## src/rtl/id_ex_pipe_reg.sv

```systemverilog
// Decode-to-execute pipeline register with bubble (FlushE) and hold (StallE) control,
// plus saturating bubble/stall performance counters.
module id_ex_pipe_reg #(
    parameter int unsigned XLEN  = 32,
    parameter int unsigned CNT_W = 16
) (
    input  logic             clk,
    input  logic             rst_n,
    input  logic             FlushE,
    input  logic             StallE,
    input  logic             CntClr,
    input  logic             ValidD,
    input  logic [XLEN-1:0]  RD1D,
    input  logic [XLEN-1:0]  RD2D,
    input  logic [XLEN-1:0]  PCD,
    input  logic [XLEN-1:0]  PCPlus4D,
    input  logic [XLEN-1:0]  ImmExtD,
    input  logic [4:0]       Rs1D,
    input  logic [4:0]       Rs2D,
    input  logic [4:0]       RdD,
    input  logic             RegWriteD,
    input  logic [1:0]       ResultSrcD,
    input  logic             MemWriteD,
    input  logic             JumpD,
    input  logic             BranchD,
    input  logic [2:0]       ALUControlD,
    input  logic             ALUSrcD,
    output logic             ValidE,
    output logic [XLEN-1:0]  RD1E,
    output logic [XLEN-1:0]  RD2E,
    output logic [XLEN-1:0]  PCE,
    output logic [XLEN-1:0]  PCPlus4E,
    output logic [XLEN-1:0]  ImmExtE,
    output logic [4:0]       Rs1E,
    output logic [4:0]       Rs2E,
    output logic [4:0]       RdE,
    output logic             RegWriteE,
    output logic [1:0]       ResultSrcE,
    output logic             MemWriteE,
    output logic             JumpE,
    output logic             BranchE,
    output logic [2:0]       ALUControlE,
    output logic             ALUSrcE,
    output logic [CNT_W-1:0] BubbleCnt,
    output logic [CNT_W-1:0] StallCnt
);

    localparam logic [CNT_W-1:0] cntMax = '1;

    // Stage register: a flush loads an all-zero bubble, a stall holds, otherwise capture D
    always_ff @(posedge clk or negedge rst_n) begin
        if (!rst_n) begin
            ValidE      <= 1'b0;
            RD1E        <= '0;
            RD2E        <= '0;
            PCE         <= '0;
            PCPlus4E    <= '0;
            ImmExtE     <= '0;
            Rs1E        <= '0;
            Rs2E        <= '0;
            RdE         <= '0;
            RegWriteE   <= 1'b0;
            ResultSrcE  <= '0;
            MemWriteE   <= 1'b0;
            JumpE       <= 1'b0;
            BranchE     <= 1'b0;
            ALUControlE <= '0;
            ALUSrcE     <= 1'b0;
        end else if (FlushE) begin
            ValidE      <= 1'b0;
            RD1E        <= '0;
            RD2E        <= '0;
            PCE         <= '0;
            PCPlus4E    <= '0;
            ImmExtE     <= '0;
            Rs1E        <= '0;
            Rs2E        <= '0;
            RdE         <= '0;
            RegWriteE   <= 1'b0;
            ResultSrcE  <= '0;
            MemWriteE   <= 1'b0;
            JumpE       <= 1'b0;
            BranchE     <= 1'b0;
            ALUControlE <= '0;
            ALUSrcE     <= 1'b0;
        end else if (!StallE) begin
            ValidE      <= ValidD;
            RD1E        <= RD1D;
            RD2E        <= RD2D;
            PCE         <= PCD;
            PCPlus4E    <= PCPlus4D;
            ImmExtE     <= ImmExtD;
            Rs1E        <= Rs1D;
            Rs2E        <= Rs2D;
            RdE         <= RdD;
            RegWriteE   <= RegWriteD;
            ResultSrcE  <= ResultSrcD;
            MemWriteE   <= MemWriteD;
            JumpE       <= JumpD;
            BranchE     <= BranchD;
            ALUControlE <= ALUControlD;
            ALUSrcE     <= ALUSrcD;
        end
    end

    // Perf counters: clear beats increment; flush counts as a bubble even when stalled
    always_ff @(posedge clk or negedge rst_n) begin
        if (!rst_n) begin
            BubbleCnt <= '0;
            StallCnt  <= '0;
        end else if (CntClr) begin
            BubbleCnt <= '0;
            StallCnt  <= '0;
        end else if (FlushE) begin
            if (BubbleCnt != cntMax) BubbleCnt <= BubbleCnt + CNT_W'(1);
        end else if (StallE) begin
            if (StallCnt != cntMax) StallCnt <= StallCnt + CNT_W'(1);
        end
    end

endmodule

```

## config.mk

```make
export PLATFORM = asap7
export DESIGN_NAME = id_ex_pipe_reg
export DESIGN_NICKNAME = d
export VERILOG_FILES = /design/src/rtl/id_ex_pipe_reg.sv
export SDC_FILE = /design/constraint.sdc
export NUM_CORES = 1
export LEC_CHECK = 0
export ABC_AREA = 1
export BUFFER_PORTS_ARGS = -buffer_cell BUFx3_ASAP7_75t_R
export CAP_MARGIN = 25
export CORE_MARGIN = 2
export CORE_UTILIZATION = 56
export CORNER = BC
export CTS_BUF_LIST = BUFx4_ASAP7_75t_R
export DETAILED_ROUTE_END_ITERATION = 12
export GPL_ROUTABILITY_DRIVEN = 0
export PLACE_DENSITY = 0.89
export SLEW_MARGIN = 20
export SYNTH_ARGS = -nofsm -noshare
export SYNTH_HDL_FRONTEND = slang
export SYNTH_SLANG_ARGS = --single-unit
```

## constraint.sdc

```tcl
# times in ps, capacitances in fF
create_clock -name clk -period 300 [get_ports clk]
set_clock_uncertainty 10 [all_clocks]
set_input_delay 15 -clock clk [delete_from_list [all_inputs] [get_ports clk]]
set_output_delay 15 -clock clk [all_outputs]
set_load 1 [all_outputs]
```

==> results of run 1 <==
[logic make-up after synthesis]
family / Yosys count
other: 1
XOR/XNOR: 9
flip-flops: 218
buffers and inverters: 280
AND/OR/NAND/NOR: 148
AO/OA/AOI/OAI: 246
[stage by stage]
step | instance area, µm² | instances | setup WS [ps] | hold slack (ps)
floorplan | 152.3 | 1119 | 85.56 | -11.90
global placement | 189.8 | 1612 | 59.95 | 19.47
detailed placement | 189.8 | 1612 | 56.72 | 19.62
CTS | 219.6 | 2003 | 53.78 | -51.32
[synth_stat cells]
library cell / count
INVx1: 232
DFFASRHQNx1: 218
AO22x1: 186
NAND2x1: 71
NOR2x1: 57
BUFx2: 44
OAI21x1: 34
AOI21x1: 16
XOR2x2: 9
AO21x1: 7
AND2x2: 6
AND3x1: 4
NOR2x2: 3
NOR3x1: 3
BUFx3: 2
BUFx6f: 2
NAND2x2: 2
OR3x1: 2
AO31x2: 1
AOI211x1: 1
OA21x2: 1
TIEHIx1: 1
==> impl_metrics.csv, run 1 <==
group,metric,value,unit
status,status,"aborted with a tool error",
status,stop_stage,"5_1_grt",
status,error,"[ERROR DPL-0038] Utilization greater than 100%, impossible to legalize",
logic_synthesis,synth.area.top_cells,"DFFASRHQNx1 (58%), AO22x1 (17%), INVx1 (7.1%), NAND2x1 (4.4%), NOR2x1 (3.5%)",
logic_synthesis,synthXorXnorAreaFrac,1.011,%
global_routing,grt_max_degree,187,
placement,hpwl,3.315,mm
logic_synthesis,yosysTopAreaCellShare,57.88,%
logic_synthesis,synth-seq-cells,218,
clock_network,postCtsSetupRepairBufs,0,
die,start_util,57.42,%
logic_synthesis,post_synth_inst_count,902,
clock_network,hold_buffers,336,
clock_network,htreeDepth,2,
clock_network,clkSinkCount,218,
logic_synthesis,synth_comb_area_leader,"compound AO/OA/AOI/OAI gates",
clock_network,cts_resized,0,
logic_synthesis,yosysSeqAreaShare,57.88,%
clock_network,cts_buffer_depth,3,
die,die_h,19.97,µm
logic_synthesis,synth-simple-area-share,9.426,%
placement,io_buffers,408,
logic_synthesis,synth_fa_ha_area_share,0,%
logic_synthesis,synth_area,142.8,µm²
logic_synthesis,ys_warn_count,1,
clock_network,cts_inserted_buffers,37,
die,die_w,19.97,µm
logic_synthesis,synth_top_cell_by_area,"DFFASRHQNx1",
logic_synthesis,synth_cell_type_count,22,
die,ios,409,
logic_synthesis,avgSynthCellArea,0.1583,µm²
clock_network,cts_root_buf,"BUFx4",
logic_synthesis,synth-compound-area-share,21.97,%
die,rows,58,
==> run 2: changes to the inputs <==
Settings changed: CORE_UTILIZATION 56 to 40, CTS_BUF_LIST BUFx4_ASAP7_75t_R to default, PLACE_DENSITY 0.89 to default, PLACE_DENSITY_LB_ADDON from default to 0.15.
==> run 2 against run 1 <==
The flow now finishes, with violations (negative hold slack). Synthesized area unchanged. Synthesized cell count unchanged.
==> impl_metrics.csv, run 2 <==
group,metric,value,unit
logic_synthesis,yosysTopAreaCellShare,57.88,%
clock_network,postCtsSetupRepairBufs,0,
setup_path,path_delay_family,"simple AND/OR/NAND/NOR gates",
logic_synthesis,yosysMostFrequentCell,"INVx1",
sta,drv_slew,0,
setup_path,max_stage_delay,52,ps
route,wl,5.367,mm
sta,worst_pin_slew,283.0,ps
die,die_h,22.89,µm
die,start_util,40.78,%
logic_synthesis,synth_area,142.8,µm²
route,drtAntennaViolNets,0,
route,drt_iter0_drc,264,
placement,place_ws,62.77,ps
final_layout,area_delta_synth_final,76.10,%
pwr,ir_drop,0.003547,V
status,failed_checks,"negative hold slack",
die,die_w,22.89,µm
setup_path,cp_num_buf_inv,2,
final_layout,mostFrequentLayoutCell,"BUFx2",
final_layout,layout-drive-gt1-share,54.16,%
setup_path,path_cells,"NOR2x1 > NAND2x1 > NOR2x1 > AOI21x1 > INVx1 > NAND2x1 > AOI21x1 > BUFx2",
run,drv_cap,0,
clock_network,cts_buffer_depth,3,
global_routing,grt_pass1_wl,6.796,mm
route,viasPerCell,6.036,
logic_synthesis,synth.area.top_cells,"DFFASRHQNx1 (58%), AO22x1 (17%), INVx1 (7.1%), NAND2x1 (4.4%), NOR2x1 (3.5%)",
logic_synthesis,yosysSeqAreaShare,57.88,%
logic_synthesis,synthTopCellsByCount,"INVx1 (232), DFFASRHQNx1 (218), AO22x1 (186)",
sta,min_period,243.7,ps
logic_synthesis,synth_cell_type_count,22,
route,drc_errors,0,
global_routing,grt_pass1_vias,11650,
final_layout,n_antenna_cell,0,
clock_network,cts_tree,"done",
route,first_pass_iters,4,
status,status,"finished with violations",
final_layout,stdcell_count,2424,
sta,rsz0062_at_grt,"no",
global_routing,grt_use_total,10.12,%
sta,fin_crit_sh,81.25,%
setup_path,worst-path-stages,8,
hold_path,hold_depth,5,
logic_synthesis,ys_warn_count,1,
clock_network,clk_latency,74,ps
global_routing,grt_max_degree,104,
hold_path,hp-class,"primary input to flop",
final_layout,fillers,1476,
final_layout,layout_common_cells,"BUFx2 (752), BUFx3 (420), INVx1 (232)",
route,vias,14630,
die,core-area,350.1,µm²
route,wl_m3,2.721,mm
global_routing,grt_overflow,0,
setup_path,worst_setup_path_end_kind,"flop",
placement,io_buffers,408,
route,routed-wl-m4,656,µm
sta,hold_viol,110,
setup_path,cp_max_fo,6,
clock_network,cts_root_buf,"BUFx4",
clock_network,clkSlewWorstSetupHoldPaths,13,ps
logic_synthesis,synth-seq-cells,218,
placement,hpwl,3.267,mm
clock_network,cts_resized,0,
sta,max_freq,4103,MHz
route,wl_m2,1.640,mm
logic_synthesis,synth_top_cell_by_area,"DFFASRHQNx1",
die,ios,409,
setup_path,worst-setup-path-type,"flop to flop",
sta,fin_tns_setup,0,ps
pwr,power-per-cell-area,9489,nW/µm²
die,rows,69,
route,wl_per_cell,2.214,µm
setup_path,crit_slowest_cell,"DFFASRHQNx1",
setup_path,critPathLaunchType,"flop",
clock_network,clkSinkCount,218,
sta,slew_headroom,11.55,%
final_layout,nets,2460,
clock_network,cts_inserted_buffers,26,
placement,numPlacedInstances,1635,
logic_synthesis,post_synth_inst_count,902,
logic_synthesis,postSynth.asyncResetShare,100.0,%
logic_synthesis,avgSynthCellArea,0.1583,µm²
sta,setup_viol,0,
sta,hold_slack,-19.36,ps
setup_path,cp.required,357,ps
setup_path,reg2reg_depth,8,
clock_network,htreeDepth,1,
logic_synthesis,synth_flop_cell,"DFFASRHQNx1",
die,die_area,524.0,µm²
pwr,leakage,121.4,nW
sta,layout_setup_ws,56.25,ps
setup_path,worstPathArrival,301,ps
==> run 2: cell counts after synthesis <==
No cell type changed its count.
==> run 2: tightest hold or removal path: cells and delay by family <==
| family | cells | cell delay (ps) |
|---|---|---|
| AO/OA/AOI/OAI | 1 | 14 |
| buffers and inverters | 4 | 46 |
==> run 2: report_power, final <==
| part | leakage [nW] | internal, mW | total [mW] | switching, mW |
|---|---|---|---|---|
| combinational | 92.5 | 0.352 | 0.615 | 0.263 |
| clock | 5.91 | 0.577 | 0.972 | 0.395 |
| sequential | 23.0 | 0.775 | 0.798 | 0.0228 |
==> run 2: layout make-up <==
| cell class | instances | area (µm²) | area share [%] |
|---|---|---|---|
| clock buffer | 44 | 6.838 | 2.720 |
| sequential | 218 | 82.64 | 32.87 |
| clock inverter | 1 | 0.1021 | 0.04059 |
| multi-input combinational | 403 | 46.32 | 18.42 |
| tap | 138 | 4.024 | 1.601 |
| tie | 218 | 9.535 | 3.793 |
| timing repair buffer | 1170 | 91.81 | 36.52 |
| inverter | 232 | 10.15 | 4.036 |
==> run 2: worst paths after layout <==
kind | from | to | slack [ps]
min in group asynchronous | rst_n | RdE[0]$_DFFE_PN0P_ | 3
setup reg to reg | BubbleCnt[0]$_DFFE_PN0P_ | BubbleCnt[9]$_DFFE_PN0P_ | 56
hold / removal | ImmExtD[8] | ImmExtE[8]$_DFFE_PN0P_ | -19
max in group asynchronous | rst_n | RD2E[29]$_DFFE_PN0P_ | 188
hold reg to reg | StallCnt[3]$_DFFE_PN0P_ | StallCnt[3]$_DFFE_PN0P_ | 35
setup / recovery | BubbleCnt[0]$_DFFE_PN0P_ | BubbleCnt[9]$_DFFE_PN0P_ | 56
==> run 2: what timing repair did <==
action                                 CTS  global route
hold buffers                           339           405
setup endpoints to repair                0             0
endpoints found under the hold margin  283           280
==> run 2: logic make-up (layout without fill, tap and decap cells) <==
| group | after synthesis | count (layout) | synth area share (%) |
|---|---|---|---|
| XOR/XNOR | 9 | 9 | 1.011 |
| flip-flops | 218 | 218 | 57.88 |
| AO/OA/AOI/OAI | 246 | 246 | 21.97 |
| buffers and inverters | 280 | 1447 | 9.681 |
| AND/OR/NAND/NOR | 148 | 148 | 9.426 |
| other | 1 | 218 | 0.03064 |
==> run 2: routing by layer <==
metal | global-route usage, % | vias to the layer above | part of all wire, %
M6 | 0 | 2 | 0
M3 | 20.39 | 1253 | 51
M5 | 4.426 | 2 | 6.4
M4 | 4.455 | 312 | 12
M7 | 0 | - | 0.075
M2 | 20.46 | 7664 | 31
M1 | - | 5399 | -
==> run 2: stage by stage <==
| stage | hold WS [ps] | util (%) | power [mW] | area, µm² |
|---|---|---|---|---|
| 3_3_place_gp | 19.53 | 54.34 | 1.189 | 190.2 |
| 3_5_place_dp | 19.65 | 54.34 | 1.190 | 190.2 |
| 2_1_floorplan | -11.90 | - | 0.9796 | 152.3 |
| 6_report | -19.36 | 71.81 | 2.386 | 251.4 |
| 5_1_grt | -24.33 | 71.81 | 2.454 | 251.4 |
| 4_1_cts | -57.96 | 63.38 | 2.254 | 221.9 |
(Power assumes the default switching activity.)
==> run 3: changes to the inputs <==
Clock period 300 ps to 200 ps, I/O delays scaled along.
==> run 3 against run 2 <==
The flow still finishes with violations (negative hold slack). Design area rose by 2.2%. Combinational power rose by 55%. Via count rose by 3.1%. Final cell count rose by 2.6%. Critical path depth did not move. Sequential share of layout area fell by 0.72 points. Wire length rose by 3.4%. Utilization rose by 1.6 points. Worst hold slack got worse by 5.3 ps. Largest power group unchanged.
==> impl_metrics.csv, run 3 (synthesized netlist as in run 2, its figures left out) <==
group,metric,value,unit
clock_network,cts_buffer_depth,3,
setup_path,worst-path-stages,8,
route,drt_iter0_drc,275,
clock_network,clk_latency,74,ps
setup_path,cp_num_buf_inv,1,
die,core-area,350.1,µm²
sta,worst_pin_slew,109.2,ps
final_layout,final_cell_area,257.0,µm²
final_layout,nets,2522,
route,drc_errors,0,
sta,hold_viol,124,
setup_path,reg2reg_depth,8,
setup_path,ff2ff_setup_slack,7,ps
setup_path,worstPathArrival,249,ps
sta,slew_headroom,65.87,%
final_layout,mostFrequentLayoutCell,"BUFx2",
global_routing,grt_overflow,0,
die,rows,69,
final_layout,area_delta_synth_final,80.04,%
sta,fin_crit_sh,96.35,%
die,ios,409,
setup_path,cp_max_fo,5,
run,drv_cap,0,
clock_network,htreeDepth,1,
die,die_area,524.0,µm²
sta,hold_slack,-24.68,ps
setup_path,crit_end,"BubbleCnt[12]$_DFFE_PN0P_",
setup_path,max_stage_delay,45,ps
pwr,ir_drop,0.005097,V
route,wl_per_cell,2.231,µm
pwr,fin_total_pwr,3.661,mW
sta,min_period,192.7,ps
global_routing,grt_pass1_vias,12060,
die,die_h,22.89,µm
setup_path,critPathLaunchType,"flop",
die,start_util,40.78,%
setup_path,path_cells,"NOR2x1 > NAND2x1 > NOR2x1 > AOI21x1 > BUFx3 > NOR2x2 > NAND2x1 > OAI21x1",
setup_path,cp.required,256,ps
final_layout,final_util,73.42,%
status,status,"finished with violations",
die,die_w,22.89,µm
global_routing,grt_max_degree,56,
setup_path,worst_setup_path_end_kind,"flop",
setup_path,r2r-start,"BubbleCnt[8]$_DFFE_PN0P_",
clock_network,cts_inserted_buffers,26,
clock_network,cts_tree,"done",
pwr,power-per-cell-area,14240,nW/µm²
placement,place_area,193.5,µm²
sta,fin_tns_setup,0,ps
hold_path,hold_depth,5,
route,drtAntennaViolNets,0,
route,first_pass_iters,4,
sta,max_freq,5190,MHz
setup_path,path_delay_family,"simple AND/OR/NAND/NOR gates",
sta,drv_slew,0,
placement,hpwl,3.426,mm
clock_network,cts_root_buf,"BUFx4",
placement,numPlacedInstances,1672,
setup_path,crit_slowest_cell,"DFFASRHQNx1",
setup_path,crit_start,"BubbleCnt[8]$_DFFE_PN0P_",
setup_path,worst-setup-path-type,"flop to flop",
hold_path,hp-class,"primary input to flop",
sta,rsz0062_at_grt,"no",
final_layout,layout_common_cells,"BUFx2 (771), BUFx3 (464), INVx1 (230)",
global_routing,grt_pass1_wl,6.993,mm
final_layout,stdcell_count,2487,
route,viasPerCell,6.064,
sta,setup_viol,0,
final_layout,n_antenna_cell,0,
global_routing,grt_use_total,10.42,%
placement,io_buffers,408,
status,failed_checks,"negative hold slack",
route,vias,15080,
final_layout,layout-drive-gt1-share,55.47,%
route,wl,5.549,mm
clock_network,clkSlewWorstSetupHoldPaths,13,ps
setup_path,r2r_end,"BubbleCnt[12]$_DFFE_PN0P_",
pwr,leakage,127.8,nW
clock_network,clkSinkCount,218,
[run 3: timing repair]
item,CTS,global route
endpoints found under the setup margin,0,19
gates resized for setup,0,5
hold buffers,344,416
setup buffers,0,8
hold endpoints to repair,436,219
[run 3: worst min path at each step]
| stage | startpoint | slack [ps] | to |
|---|---|---|---|
| 5_1_grt | PCPlus4D[19] | -29 | PCPlus4E[19]$_DFFE_PN0P_ |
| 3_5_place_dp | rst_n | 10 | ImmExtE[10]$_DFFE_PN0P_ |
| 3_3_place_gp | rst_n | 12 | ImmExtE[15]$_DFFE_PN0P_ |
| 4_1_cts | RD1D[3] | -63 | RD1E[3]$_DFFE_PN0P_ |
| 2_1_floorplan | rst_n | -17 | ALUControlE[0]$_DFFE_PN0P_ |
| 6_report | JumpD | -25 | JumpE$_DFFE_PN0P_ |
[run 3: per-layer routing]
layer | vias to the layer above | routed length [µm] | GRT usage [%]
M7 | - | 0 | 0.1064
M1 | 5525 | - | -
M4 | 325 | 690 | 4.411
M5 | 0 | 349 | 4.705
M2 | 7883 | 1711 | 21.57
M3 | 1347 | 2797 | 20.52
M6 | 0 | 0 | 0
[run 3: area by class of cell]
| class | instances | area, µm² |
|---|---|---|
| Timing Repair Buffer | 1231 | 96.97 |
| Fill cell | 1458 | 93.06 |
| Sequential cell | 218 | 82.64 |
| Multi-Input combinational cell | 404 | 46.47 |
| Inverter | 232 | 10.18 |
| Tie cell | 218 | 9.535 |
| Clock buffer | 45 | 7.144 |
| Tap cell | 138 | 4.024 |
| Clock inverter | 1 | 0.07290 |
[run 3: stage by stage]
stage	hold slack, ps	worst slack, ps
after detailed placement	10.00	5.365
after global routing	-29.48	0.1157
after CTS	-63.49	0.06538
after floorplan	-16.90	-7.281
final	-24.68	7.309
after global placement	11.55	6.870
[run 3: where the power goes]
part / leakage (nW) / switching, mW / total (mW) / internal [mW]
Clock: 6.24 / 0.597 / 1.51 / 0.917
Sequential: 23.0 / 0.0318 / 1.19 / 1.16
Combinational: 98.5 / 0.405 / 0.952 / 0.547
Total: 128 / 1.03 / 3.66 / 2.63
[run 3: worst register-to-register path: cells and delay by family, from the launching register on]
family / cells / stage delay, ps
flops: 1 / 45
buf+inv: 1 / 20
compound gates: 2 / 31
simple gates: 5 / 82
==> run 4: changes to the inputs <==
Settings changed: CORE_UTILIZATION 40 to 35.
==> run 4 against run 3 <==
The flow still finishes with violations (negative hold slack). Wire length decreased by 3.9%. Non-clock buffer count increased by 8. Sequential power about the same. Utilization decreased by 9.5 points. Worst hold slack got worse by 0.76 ps.
==> impl_metrics.csv, run 4 (synthesized netlist as in run 2, its figures left out) <==
group,metric,value,unit
pwr,power_switching,1.014,mW
die,die_h,24.20,µm
placement,numPlacedInstances,1685,
clock_network,clkSlewWorstSetupHoldPaths,12,ps
route,wl,5.331,mm
die,ios,409,
sta,fin_crit_sh,96.47,%
die,start_util,35.48,%
pwr,p_sw_share,28.92,%
sta,fin_tns_setup,0,ps
sta,drv_slew,0,
sta,setup_viol,0,
sta,min_period,192.9,ps
setup_path,worstPathArrival,242,ps
clock_network,cts_tree,"done",
global_routing,use_m3,18.34,%
global_routing,grt_use_m4,3.819,%
final_layout,stdcell_count,2500,
run,drv_cap,0,
final_layout,nets,2530,
sta,rsz0062_at_grt,"yes",
setup_path,cp.required,249,ps
route,drc_errors,0,
status,status,"finished with violations",
global_routing,busiest_layer,"M2",
sta,max_freq,5183,MHz
pwr,pwr-share-clk,38.8,%
die,core-area,402.4,µm²
final_layout,layout_common_cells,"BUFx2 (778), BUFx3 (455), INVx1 (226)",
route,wl_m3,2.669,mm
pwr,ir_drop,0.005012,V
global_routing,grt_max_degree,66,
clock_network,clk_latency,74,ps
route,wl_per_cell,2.132,µm
global_routing,grt_overflow,0,
setup_path,reg2reg_depth,9,
sta,hold_viol,124,
route,drt_iter0_drc,301,
setup_path,critPathLaunchType,"flop",
clock_network,cts_inserted_buffers,27,
route,vias,14730,
setup_path,worst-setup-path-type,"flop to flop",
final_layout,mostFrequentLayoutCell,"BUFx2",
final_layout,fillers,1887,
setup_path,worst_setup_path_end_kind,"flop",
die,die_area,585.4,µm²
hold_path,hold_depth,5,
route,routed-wl-m4,584,µm
pwr,p_comb_share,27.2,%
global_routing,grt_use_total,9.242,%
placement,place_ws,3.904,ps
setup_path,path_cells,"BUFx3 > NOR2x2 > NAND2x2 > NOR2x2 > NAND2x1 > OAI21x1 > BUFx4f > NAND2x1 > OAI21x1",
setup_path,max_stage_delay,43,ps
sta,layout_setup_ws,7.063,ps
hold_path,hp-class,"primary input to flop",
global_routing,grt_pass1_vias,12060,
setup_path,cp_max_fo,12,
clock_network,cts_buffer_depth,3,
pwr,leakage,127.7,nW
final_layout,area_delta_synth_final,80.28,%
final_layout,layout-drive-gt1-share,55.74,%
pwr,power-per-cell-area,13630,nW/µm²
clock_network,clkSinkCount,218,
route,viasPerCell,5.891,
route,wl_m2,1.712,mm
placement,hpwl,3.392,mm
sta,hold_slack,-25.44,ps
pwr,power.internal,2.493,mW
final_layout,n_antenna_cell,0,
clock_network,htreeDepth,1,
sta,worst_pin_slew,162.2,ps
global_routing,use_m2,18.79,%
die,rows,74,
pwr,power_frac_seq,34.0,%
setup_path,crit_slowest_cell,"DFFASRHQNx1",
route,first_pass_iters,4,
placement,io_buffers,408,
clock_network,cts_root_buf,"BUFx4",
status,failed_checks,"negative hold slack",
route,drtAntennaViolNets,0,
global_routing,grt_pass1_wl,6.929,mm
sta,slew_headroom,49.30,%
die,die_w,24.20,µm
-- run 4: worst paths after layout --
kind	slack (ps)	from	end
min in group asynchronous	15	rst_n	ALUControlE[2]$_DFFE_PN0P_
max	7	StallCnt[0]$_DFFE_PN0P_	StallCnt[11]$_DFFE_PN0P_
min reg2reg	35	StallCnt[3]$_DFFE_PN0P_	StallCnt[3]$_DFFE_PN0P_
min	-25	ImmExtD[12]	ImmExtE[12]$_DFFE_PN0P_
max reg2reg	7	StallCnt[0]$_DFFE_PN0P_	StallCnt[11]$_DFFE_PN0P_
max in group asynchronous	79	rst_n	PCPlus4E[3]$_DFFE_PN0P_
-- run 4: layout make-up --
cell class | count | area [µm²] | share of cell area (%)
sequential | 218 | 82.64 | 32.11
inverter | 232 | 10.24 | 3.977
clock buffer | 42 | 6.226 | 2.419
multi-input combinational | 403 | 46.38 | 18.02
timing repair buffer | 1239 | 98.05 | 38.10
tie | 218 | 9.535 | 3.705
tap | 148 | 4.316 | 1.677
-- run 4: layer usage --
layer | up-vias | part of all wire (%)
M6 | 0 | 0
M4 | 322 | 11
M1 | 5535 | -
M5 | 2 | 6.8
M3 | 1088 | 50
M7 | - | 0
M2 | 7781 | 32
-- run 4: metrics by stage --
step | utilization (%) | area, µm² | total power [mW] | hold WS [ps]
floorplan | - | 152.3 | 1.470 | -16.90
global placement | 48.32 | 194.5 | 1.802 | 14.47
detailed placement | 48.32 | 194.5 | 1.805 | 14.61
CTS | 56.20 | 226.2 | 3.318 | -64.41
global route | 63.96 | 257.4 | 3.625 | -30.50
finish | 63.96 | 257.4 | 3.507 | -25.44
-- run 4: critical path: cells and delay by family, from the launching register on --
| kind | cells | cell delay (ps) |
|---|---|---|
| flops | 1 | 43 |
| compound gates | 2 | 21 |
| buf+inv | 2 | 42 |
| simple gates | 5 | 57 |
-- run 4: repair_timing --
item / CTS / global route
endpoints found under the setup margin: 3 / 16
pin swaps: 0 / 4
resized for setup: 2 / 7
gates cloned: 0 / 1
setup buffers: 1 / 4
endpoints found under the hold margin: 436 / 436
hold buffers: 348 / 419
-- run 4: power by group through the flow --
stage / registers [mW] / clock network (mW) / logic [mW]
3_3_place_gp: 1.21 / 0 / 0.587
6_report: 1.19 / 1.36 / 0.954
2_1_floorplan: 1.22 / 0 / 0.254
5_1_grt: 1.20 / 1.43 / 0.996
4_1_cts: 1.19 / 1.38 / 0.749
3_5_place_dp: 1.22 / 0 / 0.589
